$ cat config.mk
export PLATFORM = ihp-sg13g2
export DESIGN_NAME = wb_multi_timer
export DESIGN_NICKNAME = d
export VERILOG_FILES = /design/src/rtl/wb_timer_pkg.sv /design/src/rtl/wb_timer_channel.sv /design/src/rtl/wb_multi_timer.sv
export SDC_FILE = /design/constraint.sdc
export NUM_CORES = 1
export LEC_CHECK = 0
export ABC_AREA = 1
export BUFFER_PORTS_ARGS = -buffer_cell sg13g2_buf_2
export CAP_MARGIN = 20
export CORE_MARGIN = 20
export CORE_UTILIZATION = 30
export CTS_CLUSTER_DIAMETER = 200
export CTS_CLUSTER_SIZE = 4
export DETAILED_ROUTE_END_ITERATION = 8
export GPL_TIMING_DRIVEN = 0
export PLACE_DENSITY = 0.56
export SYNTH_ARGS = -nofsm -noshare
export SYNTH_HDL_FRONTEND = slang
export SYNTH_SLANG_ARGS = --single-unit
$ cat constraint.sdc
create_clock -name CLK_I -period 1.84 [get_ports CLK_I]
set_clock_uncertainty 0.05 [all_clocks]
set_input_delay 0.184 -clock CLK_I [delete_from_list [all_inputs] [get_ports CLK_I]]
set_output_delay 0.184 -clock CLK_I [all_outputs]
set_load 0.02 [all_outputs]
$ cat src/rtl/wb_timer_pkg.sv
// Shared register map, CTRL field positions and bus types for wb_multi_timer.
package wb_timer_pkg;

  localparam int unsigned DATA_W       = 32;
  localparam int unsigned MAX_CH       = 8;
  localparam int unsigned PRESCALE_W   = 16;
  localparam int unsigned CTRL_EN_LSB  = 0;
  localparam int unsigned CTRL_PER_LSB = 8;

  localparam logic [4:0] OFF_CTRL     = 5'd0;
  localparam logic [4:0] OFF_STATUS   = 5'd1;
  localparam logic [4:0] OFF_MASK     = 5'd2;
  localparam logic [4:0] OFF_PRESCALE = 5'd3;
  localparam logic [4:0] OFF_LOAD0    = 5'd4;

  typedef enum logic [1:0] {
    BUS_IDLE = 2'b00,
    BUS_ACK  = 2'b01,
    BUS_RTY  = 2'b10
  } bus_state_e;

  typedef enum logic [2:0] {
    REG_CTRL,
    REG_STATUS,
    REG_MASK,
    REG_PRESCALE,
    REG_LOAD,
    REG_COUNT,
    REG_NONE
  } reg_kind_e;

  typedef struct packed {
    reg_kind_e  kind;
    logic [2:0] ch;
  } reg_dec_t;

  // Offsets 4.. alternate LOAD/COUNT per channel; channels past num_ch are unmapped.
  function automatic reg_dec_t decode_offset(input logic [4:0] off,
                                             input int unsigned num_ch,
                                             input bit prescale_en);
    reg_dec_t   d;
    logic [4:0] idx;
    d.kind = REG_NONE;
    d.ch   = '0;
    idx    = off - OFF_LOAD0;
    if (off == OFF_CTRL) begin
      d.kind = REG_CTRL;
    end else if (off == OFF_STATUS) begin
      d.kind = REG_STATUS;
    end else if (off == OFF_MASK) begin
      d.kind = REG_MASK;
    end else if (off == OFF_PRESCALE) begin
      if (prescale_en) d.kind = REG_PRESCALE;
    end else if (32'(idx[4:1]) < num_ch) begin
      d.kind = idx[0] ? REG_COUNT : REG_LOAD;
      d.ch   = idx[3:1];
    end
    return d;
  endfunction

endpackage

$ cat src/rtl/wb_timer_channel.sv
// One timer channel: LOAD register, up-counter, terminal compare and mode handling.
import wb_timer_pkg::*;

module wb_timer_channel #(
  parameter int unsigned CNT_W = 28
) (
  input  logic             clk,
  input  logic             rst,
  input  logic             tick,
  input  logic             enable,
  input  logic             periodic,
  input  logic             load_wr,
  input  logic [CNT_W-1:0] load_data,
  output logic [CNT_W-1:0] count,
  output logic [CNT_W-1:0] load,
  output logic             fire,
  output logic             done
);

  // A LOAD write restarts the channel, so it suppresses a coincident terminal event.
  assign fire = tick & enable & (count == load) & ~load_wr;
  assign done = fire & ~periodic;

  always_ff @(posedge clk) begin
    if (rst) begin
      count <= '0;
      load  <= '0;
    end else if (load_wr) begin
      load  <= load_data;
      count <= '0;
    end else if (tick && enable) begin
      count <= fire ? '0 : count + CNT_W'(1);
    end
  end

endmodule

$ cat src/rtl/wb_multi_timer.sv
// Wishbone multi-channel timer; prescaler compiled in with WB_MULTI_TIMER_PRESCALE_EN.
import wb_timer_pkg::*;

module wb_multi_timer #(
  parameter int unsigned NUM_CH   = 4,
  parameter int unsigned CNT_W    = 28,
  parameter logic [29:0] BASE_ADR = 30'h3FFFFFE0
) (
  input  logic        CLK_I,
  input  logic        RST_I,
  input  logic        CYC_I,
  input  logic        STB_I,
  input  logic        WE_I,
  input  logic [29:0] ADR_I,
  input  logic [31:0] DAT_I,
  output logic [31:0] DAT_O,
  output logic        ACK_O,
  output logic        RTY_O,
  output logic        interrupt_o
);

`ifdef WB_MULTI_TIMER_PRESCALE_EN
  localparam bit PRESCALE_EN = 1'b1;
`else
  localparam bit PRESCALE_EN = 1'b0;
`endif

  bus_state_e               bus_q, bus_d;
  reg_dec_t                 dec;
  logic                     sel, mapped, take, wr_en;
  logic                     ctrl_wr, status_wr, mask_wr;
  logic [NUM_CH-1:0]        load_wr, w1c;
  logic [NUM_CH-1:0]        en_q, per_q, pend_q, mask_q;
  logic [NUM_CH-1:0]        fire, done;
  logic [CNT_W-1:0]         count_v [NUM_CH];
  logic [CNT_W-1:0]         load_v  [NUM_CH];
  logic [DATA_W-1:0]        rdata;
  logic                     tick;
  logic                     unused_dat;

  assign unused_dat = ^DAT_I;

  assign sel    = CYC_I & STB_I & (ADR_I[29:5] == BASE_ADR[29:5]);
  assign dec    = decode_offset(ADR_I[4:0], NUM_CH, PRESCALE_EN);
  assign mapped = (dec.kind != REG_NONE);

  always_ff @(posedge CLK_I) begin
    if (RST_I) bus_q <= BUS_IDLE;
    else       bus_q <= bus_d;
  end

  // A terminator is always followed by one idle cycle before the next access is taken.
  always_comb begin
    bus_d = BUS_IDLE;
    take  = 1'b0;
    case (bus_q)
      BUS_IDLE: begin
        if (sel) begin
          take  = 1'b1;
          bus_d = mapped ? BUS_ACK : BUS_RTY;
        end
      end
      default: bus_d = BUS_IDLE;
    endcase
  end

  assign ACK_O = (bus_q == BUS_ACK);
  assign RTY_O = (bus_q == BUS_RTY);

  assign wr_en     = take & WE_I & mapped;
  assign ctrl_wr   = wr_en & (dec.kind == REG_CTRL);
  assign status_wr = wr_en & (dec.kind == REG_STATUS);
  assign mask_wr   = wr_en & (dec.kind == REG_MASK);

  always_comb begin
    load_wr = '0;
    w1c     = '0;
    for (int unsigned i = 0; i < NUM_CH; i++) begin
      load_wr[i] = wr_en && (dec.kind == REG_LOAD) && (dec.ch == 3'(i));
    end
    if (status_wr) w1c = DAT_I[NUM_CH-1:0];
  end

`ifdef WB_MULTI_TIMER_PRESCALE_EN
  logic                  prescale_wr;
  logic [PRESCALE_W-1:0] prescale_q, pdiv_q;

  assign prescale_wr = wr_en & (dec.kind == REG_PRESCALE);
  assign tick        = (pdiv_q == prescale_q);

  always_ff @(posedge CLK_I) begin
    if (RST_I) begin
      prescale_q <= '0;
      pdiv_q     <= '0;
    end else if (prescale_wr) begin
      prescale_q <= DAT_I[PRESCALE_W-1:0];
      pdiv_q     <= '0;
    end else if (tick) begin
      pdiv_q     <= '0;
    end else begin
      pdiv_q     <= pdiv_q + PRESCALE_W'(1);
    end
  end
`else
  assign tick = 1'b1;
`endif

  for (genvar g = 0; g < NUM_CH; g++) begin : g_ch
    wb_timer_channel #(
      .CNT_W(CNT_W)
    ) u_ch (
      .clk      (CLK_I),
      .rst      (RST_I),
      .tick     (tick),
      .enable   (en_q[g]),
      .periodic (per_q[g]),
      .load_wr  (load_wr[g]),
      .load_data(DAT_I[CNT_W-1:0]),
      .count    (count_v[g]),
      .load     (load_v[g]),
      .fire     (fire[g]),
      .done     (done[g])
    );
  end

  // Set beats clear on STATUS, and a CTRL write beats a one-shot self-disable.
  always_ff @(posedge CLK_I) begin
    if (RST_I) begin
      en_q        <= '0;
      per_q       <= '0;
      pend_q      <= '0;
      mask_q      <= '0;
      interrupt_o <= 1'b0;
    end else begin
      if (ctrl_wr) begin
        en_q  <= DAT_I[CTRL_EN_LSB +: NUM_CH];
        per_q <= DAT_I[CTRL_PER_LSB +: NUM_CH];
      end else begin
        en_q  <= en_q & ~done;
      end
      pend_q <= (pend_q & ~w1c) | fire;
      if (mask_wr) mask_q <= DAT_I[NUM_CH-1:0];
      interrupt_o <= |(pend_q & mask_q);
    end
  end

  always_comb begin
    rdata = '0;
    case (dec.kind)
      REG_CTRL: begin
        rdata[CTRL_EN_LSB +: NUM_CH]  = en_q;
        rdata[CTRL_PER_LSB +: NUM_CH] = per_q;
      end
      REG_STATUS: rdata[NUM_CH-1:0] = pend_q;
      REG_MASK:   rdata[NUM_CH-1:0] = mask_q;
`ifdef WB_MULTI_TIMER_PRESCALE_EN
      REG_PRESCALE: rdata[PRESCALE_W-1:0] = prescale_q;
`endif
      REG_LOAD: begin
        for (int unsigned i = 0; i < NUM_CH; i++) begin
          if (dec.ch == 3'(i)) rdata[CNT_W-1:0] = load_v[i];
        end
      end
      REG_COUNT: begin
        for (int unsigned i = 0; i < NUM_CH; i++) begin
          if (dec.ch == 3'(i)) rdata[CNT_W-1:0] = count_v[i];
        end
      end
      default: rdata = '0;
    endcase
  end

  always_ff @(posedge CLK_I) begin
    if (RST_I)                      DAT_O <= '0;
    else if (take && mapped && !WE_I) DAT_O <= rdata;
  end

endmodule

==> impl_metrics.json, run 1 <==
{
  "combPwrFrac_pct": 2.8,
  "drtAntennaViolNets": 0,
  "synth_compound_area_share_pct": 18.7,
  "root_buffer": "buf_16",
  "rsz0062_at_grt": "true",
  "cts_tree": "built",
  "reg2reg_slack_ns": -0.38,
  "yosys.area_share.simple_pct": 22.0,
  "holdWs_ns": 0.0540,
  "grt_pass1_wl_um": 139000,
  "area_growth_pct": 46.8,
  "reg2regPathDepth": 16,
  "seq_area_frac_synth_pct": 44.7,
  "ir_drop_v": 0.0124,
  "post-route-drc-count": 0,
  "internal-power_mw": 15.8,
  "drv_fanout": 1,
  "vias_per_cell": 6.26,
  "regToRegStartpoint": "g_ch[1].u_ch.count[0]",
  "tightest_slew_ns": 0.378,
  "insertion_delay_ns": 0.33,
  "die_w_um": 355,
  "syn_avg_cell_area_um2": 13.7,
  "worst-path-max-fanout": 4,
  "start_util_pct": 30.5,
  "cts_buffers": 85,
  "drv_cap": 0,
  "io_buffers": 81,
  "yosys_warnings": 1,
  "clockBufferDepth": 3,
  "synth_comb_area_leader": "simple AND/OR/NAND/NOR gates",
  "regArea_mm2": 0.0133,
  "rows": 82,
  "die_h_um": 355,
  "drive_gt1_share_pct": 21.7,
  "clk_transition_reported_paths_ns": 0.02,
  "syn_inst": 2166,
  "synth_top_area_share_pct": 44.7,
  "slew_headroom_pct": 84.9,
  "total_power_mw": 18.9,
  "p_sw_mw": 3.14,
  "required_ns": 1.99,
  "gp_congestion": 0.580,
  "end_kind": "register",
  "boundaryPins": 102,
  "min_period_ns": 2.22,
  "holdBufCountCts": 0,
  "grt_usage_pct": 9.92,
  "p_leak_nw": 3690,
  "p_per_area_mw_per_mm2": 434,
  "antenna_found_initial": 0,
  "crit_arrival_ns": 2.37,
  "first_iter_violations": 1517,
  "reg2reg_to": "g_ch[1].u_ch.count[27]",
  "failed_checks": "max-fanout violations, negative setup slack",
  "synth_area_mm2": 0.0297,
  "slew_violations": 0,
  "vias": 18700,
  "status": "finished with violations",
  "min_from": "DAT_I[4]",
  "p_seq_share_pct": 42.3,
  "critPathKind": "reg2reg",
  "dieArea_mm2": 0.126,
  "clock.fmax_ghz": 0.450,
  "swShare_pct": 16.6,
  "antenna_cells": 0,
  "synth_xor_area_share_pct": 2.35,
  "grt_max_degree": 17,
  "ys_top_cells_by_area": "dfrbpq_1 (45%), a21oi_1 (7.6%), nor2_1 (5.5%), o21ai_1 (5.3%), inv_1 (5.1%)",
  "finalCritPeriodShare_pct": 121,
  "n_tap_cell": 0,
  "start_kind": "register",
  "ys_types": 33,
  "final_nets": 3040,
  "core_area_mm2": 0.0975,
  "hold_path_class": "in2reg",
  "synth_seq_cells": 271,
  "n_fill_cell": 5861,
  "grt_pass1_vias": 17800,
  "whs_path_depth": 3,
  "multi_input_area_mm2": 0.0139,
  "grt_overflow": 0,
  "synth.mux.area_fraction_pct": 0,
  "min_to": "g_ch[3].u_ch.load[4]",
  "dr.pass1.iters": 5,
  "numClockSinks": 271,
  "wl_um": 101000,
  "clkPwrFrac_pct": 55.0,
  "setup_violations": 132,
  "hold_violations": 0,
  "hpwl_um": 76300,
  "yosysTopAreaCell": "dfrbpq_1",
  "htreeDepth": 4,
  "fin_ws_ns": -0.384,
  "drt-wirelength-per-cell_um": 33.7
}
[state kept, by name, summed over array words and instances (netlist names)]
name / cells
DAT_O: 28
bus_q: 2
en_q: 4
g_ch.u_ch.count: 112
g_ch.u_ch.load: 112
interrupt_o: 1
mask_q: 4
pend_q: 4
per_q: 4
[cell families after synthesis]
kind of cell | Yosys count
AO/OA/AOI/OAI | 576
XOR/XNOR | 48
buffers and inverters | 510
other | 2
flip-flops | 271
AND/OR/NAND/NOR | 759
[per-stage QoR]
step	instances	area (µm²)	setup WS (ns)	TNS (ns)	util, %
floorplan	2439	31700	-0.109	-0.203	-
global route	2984	43600	-0.508	-30.96	44.7
finish	2984	43600	-0.384	-12.79	44.7
detailed placement	2621	33200	-1.28	-153.18	34.0
CTS	2901	40200	-0.274	-11.95	41.3
global placement	2520	32400	-0.921	-116.29	33.3
[critical path, cell delays in order (launching register included)]
cell and delay [ns]:
dfrbpq_1 0.18, buf_8 0.08, nand3_1 0.13, buf_1 0.11, nor3_2 0.09, nand4_1 0.11, buf_2 0.13, nor3_2 0.12
buf_1 0.11, nand2_2 0.07, nor2b_2 0.09, nand3_1 0.14, nor3_2 0.12, nand4_1 0.21, o21ai_1 0.13, nand4_1 0.13
a21oi_1 0.10
[Yosys cell counts (all sizes together)]
cell and instances:
a21o 2, inv 283, a221oi 16, nand2b 16, xor2 20, nor2 226, a22oi 134, or2 3
nand3 59, and2 8, nor4 60, tielo 1, buf 227, xnor2 28, nand3b 12, dfrbpq 271
a21oi 250, nor2b 13, or3 1, nand2 187, o21ai 174, nor3 117, nand4 54, and3 3
tiehi 1
[cells in the final DEF (no fill, tap or decap), types with 20 or more instances in the layout]
cell type    n
inv_1      246
nor4_1      37
nand4_1     54
nor3_2      77
dfrbpq_1   247
a22oi_1    134
a21oi_1    225
nor2_1     186
xor2_1      20
buf_16     145
buf_1      394
buf_8       72
nor3_1      40
tiehi      271
nor2_2      40
xnor2_1     28
o21ai_1    174
buf_2      142
nand2_1    148
nor4_2      23
a21oi_2     25
inv_2       27
nand2_2     39
dfrbpq_2    24
nand3_1     59
[layout make-up]
type	count	area share (%)
tie cells	275	4.58
plain buffers	194	6.05
inverters	283	3.83
multi-input cells	1383	31.9
repair buffers	480	13.0
clock buffers	97	10.1
clock inverters	1	0.0125
flip-flops and latches	271	30.6
[worst max-delay path by stage]
stage / start / end / slack [ns] / cells past startpoint
after global routing: g_ch[3].u_ch.count[0] / g_ch[3].u_ch.count[26] / -0.51 / 16
after global placement: en_q[0] / g_ch[0].u_ch.count[17] / -0.92 / 12
after floorplan: g_ch[1].u_ch.count[2] / g_ch[1].u_ch.count[26] / -0.11 / 15
final: g_ch[1].u_ch.count[0] / g_ch[1].u_ch.count[27] / -0.38 / 16
after CTS: g_ch[1].u_ch.count[0] / g_ch[1].u_ch.count[4] / -0.27 / 27
after detailed placement: en_q[0] / g_ch[0].u_ch.count[10] / -1.28 / 15
[metal layers]
| metal | track usage [%] | routed length (µm) |
|---|---|---|
| Metal2 | 21.7 | 44400 |
| Metal3 | 17.4 | 47900 |
| Metal4 | 0.810 | 7750 |
| Metal5 | 0.156 | 571 |
[power by group through the flow]
stage               combinational [mW]  clock (mW)  sequential (mW)
finish                           0.521        10.4             7.99
global placement                 0.368           0             8.05
detailed placement               0.406           0             8.05
floorplan                        0.215           0             8.05
global route                     0.564        10.7             7.99
CTS                              0.448        10.4             7.99
[what timing repair did]
item / CTS / global route
setup endpoints to repair: 239 / 244
pin swaps: 67 / 137
resized for setup: 247 / 378
setup buffers: 214 / 173
No activity file was read; power rests on OpenSTA's default activity.
==> run 2: changes to the inputs <==
==> constraint.sdc (replaced) <==
create_clock -name CLK_I -period 1.93 [get_ports CLK_I]
set_clock_uncertainty 0.05 [all_clocks]
set_input_delay 0.193 -clock CLK_I [delete_from_list [all_inputs] [get_ports CLK_I]]
set_output_delay 0.193 -clock CLK_I [all_outputs]
set_load 0.02 [all_outputs]
==> run 2 against run 1 <==
Compared with the run above:
- the flow still finishes with violations (max-fanout violations, negative setup slack)
- cell count fell by 1.8%
- global-route usage barely moved
- wire length fell by 2.3%
- largest power group unchanged
- critical path type unchanged
- core utilization fell by 2.7 points
- highest routed layer unchanged
- setup slack improved by 0.15 ns
- die area did not move
==> impl_metrics.json, run 2 (synthesis results as in run 1) <==
{
  "cts_buffers": 85,
  "insertion_delay_ns": 0.33,
  "p_per_area_mw_per_mm2": 439,
  "area_growth_pct": 37.8,
  "start_kind": "register",
  "start_util_pct": 30.5,
  "drv_cap": 0,
  "cts_tree": "built",
  "root_buffer": "buf_16",
  "total_power_mw": 18.0,
  "antenna_found_initial": 0,
  "wl_um": 98300,
  "dr.pass1.iters": 7,
  "post-route-drc-count": 0,
  "layout.cells.non_filler": 2931,
  "grt_max_degree": 17,
  "boundaryPins": 102,
  "grt_usage_pct": 9.89,
  "fin_tns_setup_ns": -3.64,
  "stdcell_area_mm2": 0.0409,
  "setup_violations": 31,
  "hold_violations": 0,
  "hpwl_um": 75800,
  "antenna_cells": 0,
  "dp.cells": 2621,
  "cp.depth": 18,
  "drt-wirelength-per-cell_um": 33.5,
  "slowest_delay_ns": 0.19,
  "drv_fanout": 1,
  "reg2regPathDepth": 18,
  "rsz0062_at_grt": "true",
  "die_h_um": 355,
  "critPathKind": "reg2reg",
  "hold_path_class": "in2reg",
  "top_regs": "g_ch.u_ch.count: 112 flops, g_ch.u_ch.load: 112 flops, DAT_O: 28 flops",
  "grt_overflow": 0,
  "whs_path_depth": 3,
  "core_area_mm2": 0.0975,
  "final_cell_mix": "buf_1 (402), tiehi (271), inv_1 (250)",
  "grt_pass1_wl_um": 138000,
  "crit_arrival_ns": 2.32,
  "required_ns": 2.09,
  "n_tap_cell": 0,
  "htreeDepth": 4,
  "min_period_ns": 2.16,
  "ir_drop_v": 0.00600,
  "placed_cell_area_mm2": 0.0331,
  "clock.fmax_ghz": 0.462,
  "worst-path-max-fanout": 3,
  "fin_ws_ns": -0.234,
  "slowest_stage": "dfrbpq_2",
  "status": "finished with violations",
  "gp_congestion": 0.582,
  "drtAntennaViolNets": 0,
  "first_iter_violations": 1526,
  "io_buffers": 81,
  "final_util_pct": 42.0,
  "reg2reg_slack_ns": -0.23,
  "end_kind": "register",
  "layout_commonest_cell": "buf_1",
  "drive_gt1_share_pct": 18.1,
  "rows": 82,
  "tightest_slew_ns": 0.354,
  "dpl_worst_slack_ns": -1.17,
  "failed_checks": "max-fanout violations, negative setup slack",
  "crit_chain": "nand2_2, nor3_2, buf_1, buf_2, buf_1, nand4_1, buf_2, nor3_2, nand4_1, buf_2, nor3_2, nand4_1, buf_2, nor3_2, buf_1, nand3_1, nand3_1, a21oi_1",
  "slew_violations": 0,
  "vias_per_cell": 6.24,
  "holdWs_ns": 0.0566,
  "clk_transition_reported_paths_ns": 0.02,
  "crit_buf_inv": 7,
  "slew_headroom_pct": 85.9,
  "numClockSinks": 271,
  "finalCritPeriodShare_pct": 112,
  "p_leak_nw": 3790,
  "clockBufferDepth": 3,
  "vias": 18300,
  "final_nets": 2987,
  "die_w_um": 355,
  "dieArea_mm2": 0.126,
  "crit_family": "simple AND/OR/NAND/NOR gates",
  "grt_pass1_vias": 17800
}
## run 2: changes by cell type in the layout (fill, tap and decap cells not counted), moves of 12 or more
| cell | previous run | this run |
|---|---|---|
| a21oi_1 | 225 | 244 |
| a21oi_2 | 25 | 6 |
| nor2_2 | 40 | 23 |
| nor3_2 | 77 | 65 |
| buf_8 | 72 | 52 |
| nor3_1 | 40 | 52 |
| nor2_1 | 186 | 203 |
| buf_16 | 145 | 104 |
## run 2: layout make-up
cell class | count | area, µm²
fillers | 6030 | 56500
multi-input cells | 1383 | 13600
flip-flops and latches | 271 | 13300
clock buffers | 97 | 4400
repair buffers | 434 | 4070
tie cells | 275 | 2000
plain buffers | 187 | 1950
inverters | 283 | 1620
clock inverters | 1 | 5.44
## run 2: path summary, 6_finish.rpt
| path | to | startpoint |
|---|---|---|
| worst max register to register | g_ch[3].u_ch.count[25] | g_ch[3].u_ch.count[1] |
| worst min-delay path | g_ch[3].u_ch.load[4] | DAT_I[4] |
| worst min register to register | mask_q[1] | mask_q[1] |
| worst max-delay path | g_ch[3].u_ch.count[25] | g_ch[3].u_ch.count[1] |
## run 2: power breakdown
group / total, mW / internal [mW] / switching (mW)
clock network: 9.89 / 7.26 / 2.62
registers: 7.62 / 7.62 / 0.00000000102
logic: 0.454 / 0.124 / 0.329
## run 2: worst register-to-register path: stages, from the launching register on
cell and delay [ns]:
dfrbpq_2 0.19, nand2_2 0.07, nor3_2 0.12, buf_1 0.10
buf_2 0.08, buf_1 0.07, nand4_1 0.08, buf_2 0.12
nor3_2 0.12, nand4_1 0.15, buf_2 0.13, nor3_2 0.09
nand4_1 0.12, buf_2 0.11, nor3_2 0.15, buf_1 0.11
nand3_1 0.06, nand3_1 0.05, a21oi_1 0.06
## run 2: per-layer routing
metal | vias to the layer above | routed length, µm | global-route usage [%]
Metal1 | 8777 | - | -
Metal2 | 8442 | 42500 | 21.6
Metal3 | 1025 | 46800 | 17.3
Metal4 | 49 | 7930 | 0.720
Metal5 | - | 1030 | 0.366
## run 2: repair_timing
item | 4_1_cts | 5_1_grt
setup buffers | 309 | 130
endpoints found under the setup margin | 230 | 210
gates resized for setup | 197 | 192
hold buffers | 0 | 0
pin swaps | 82 | 113
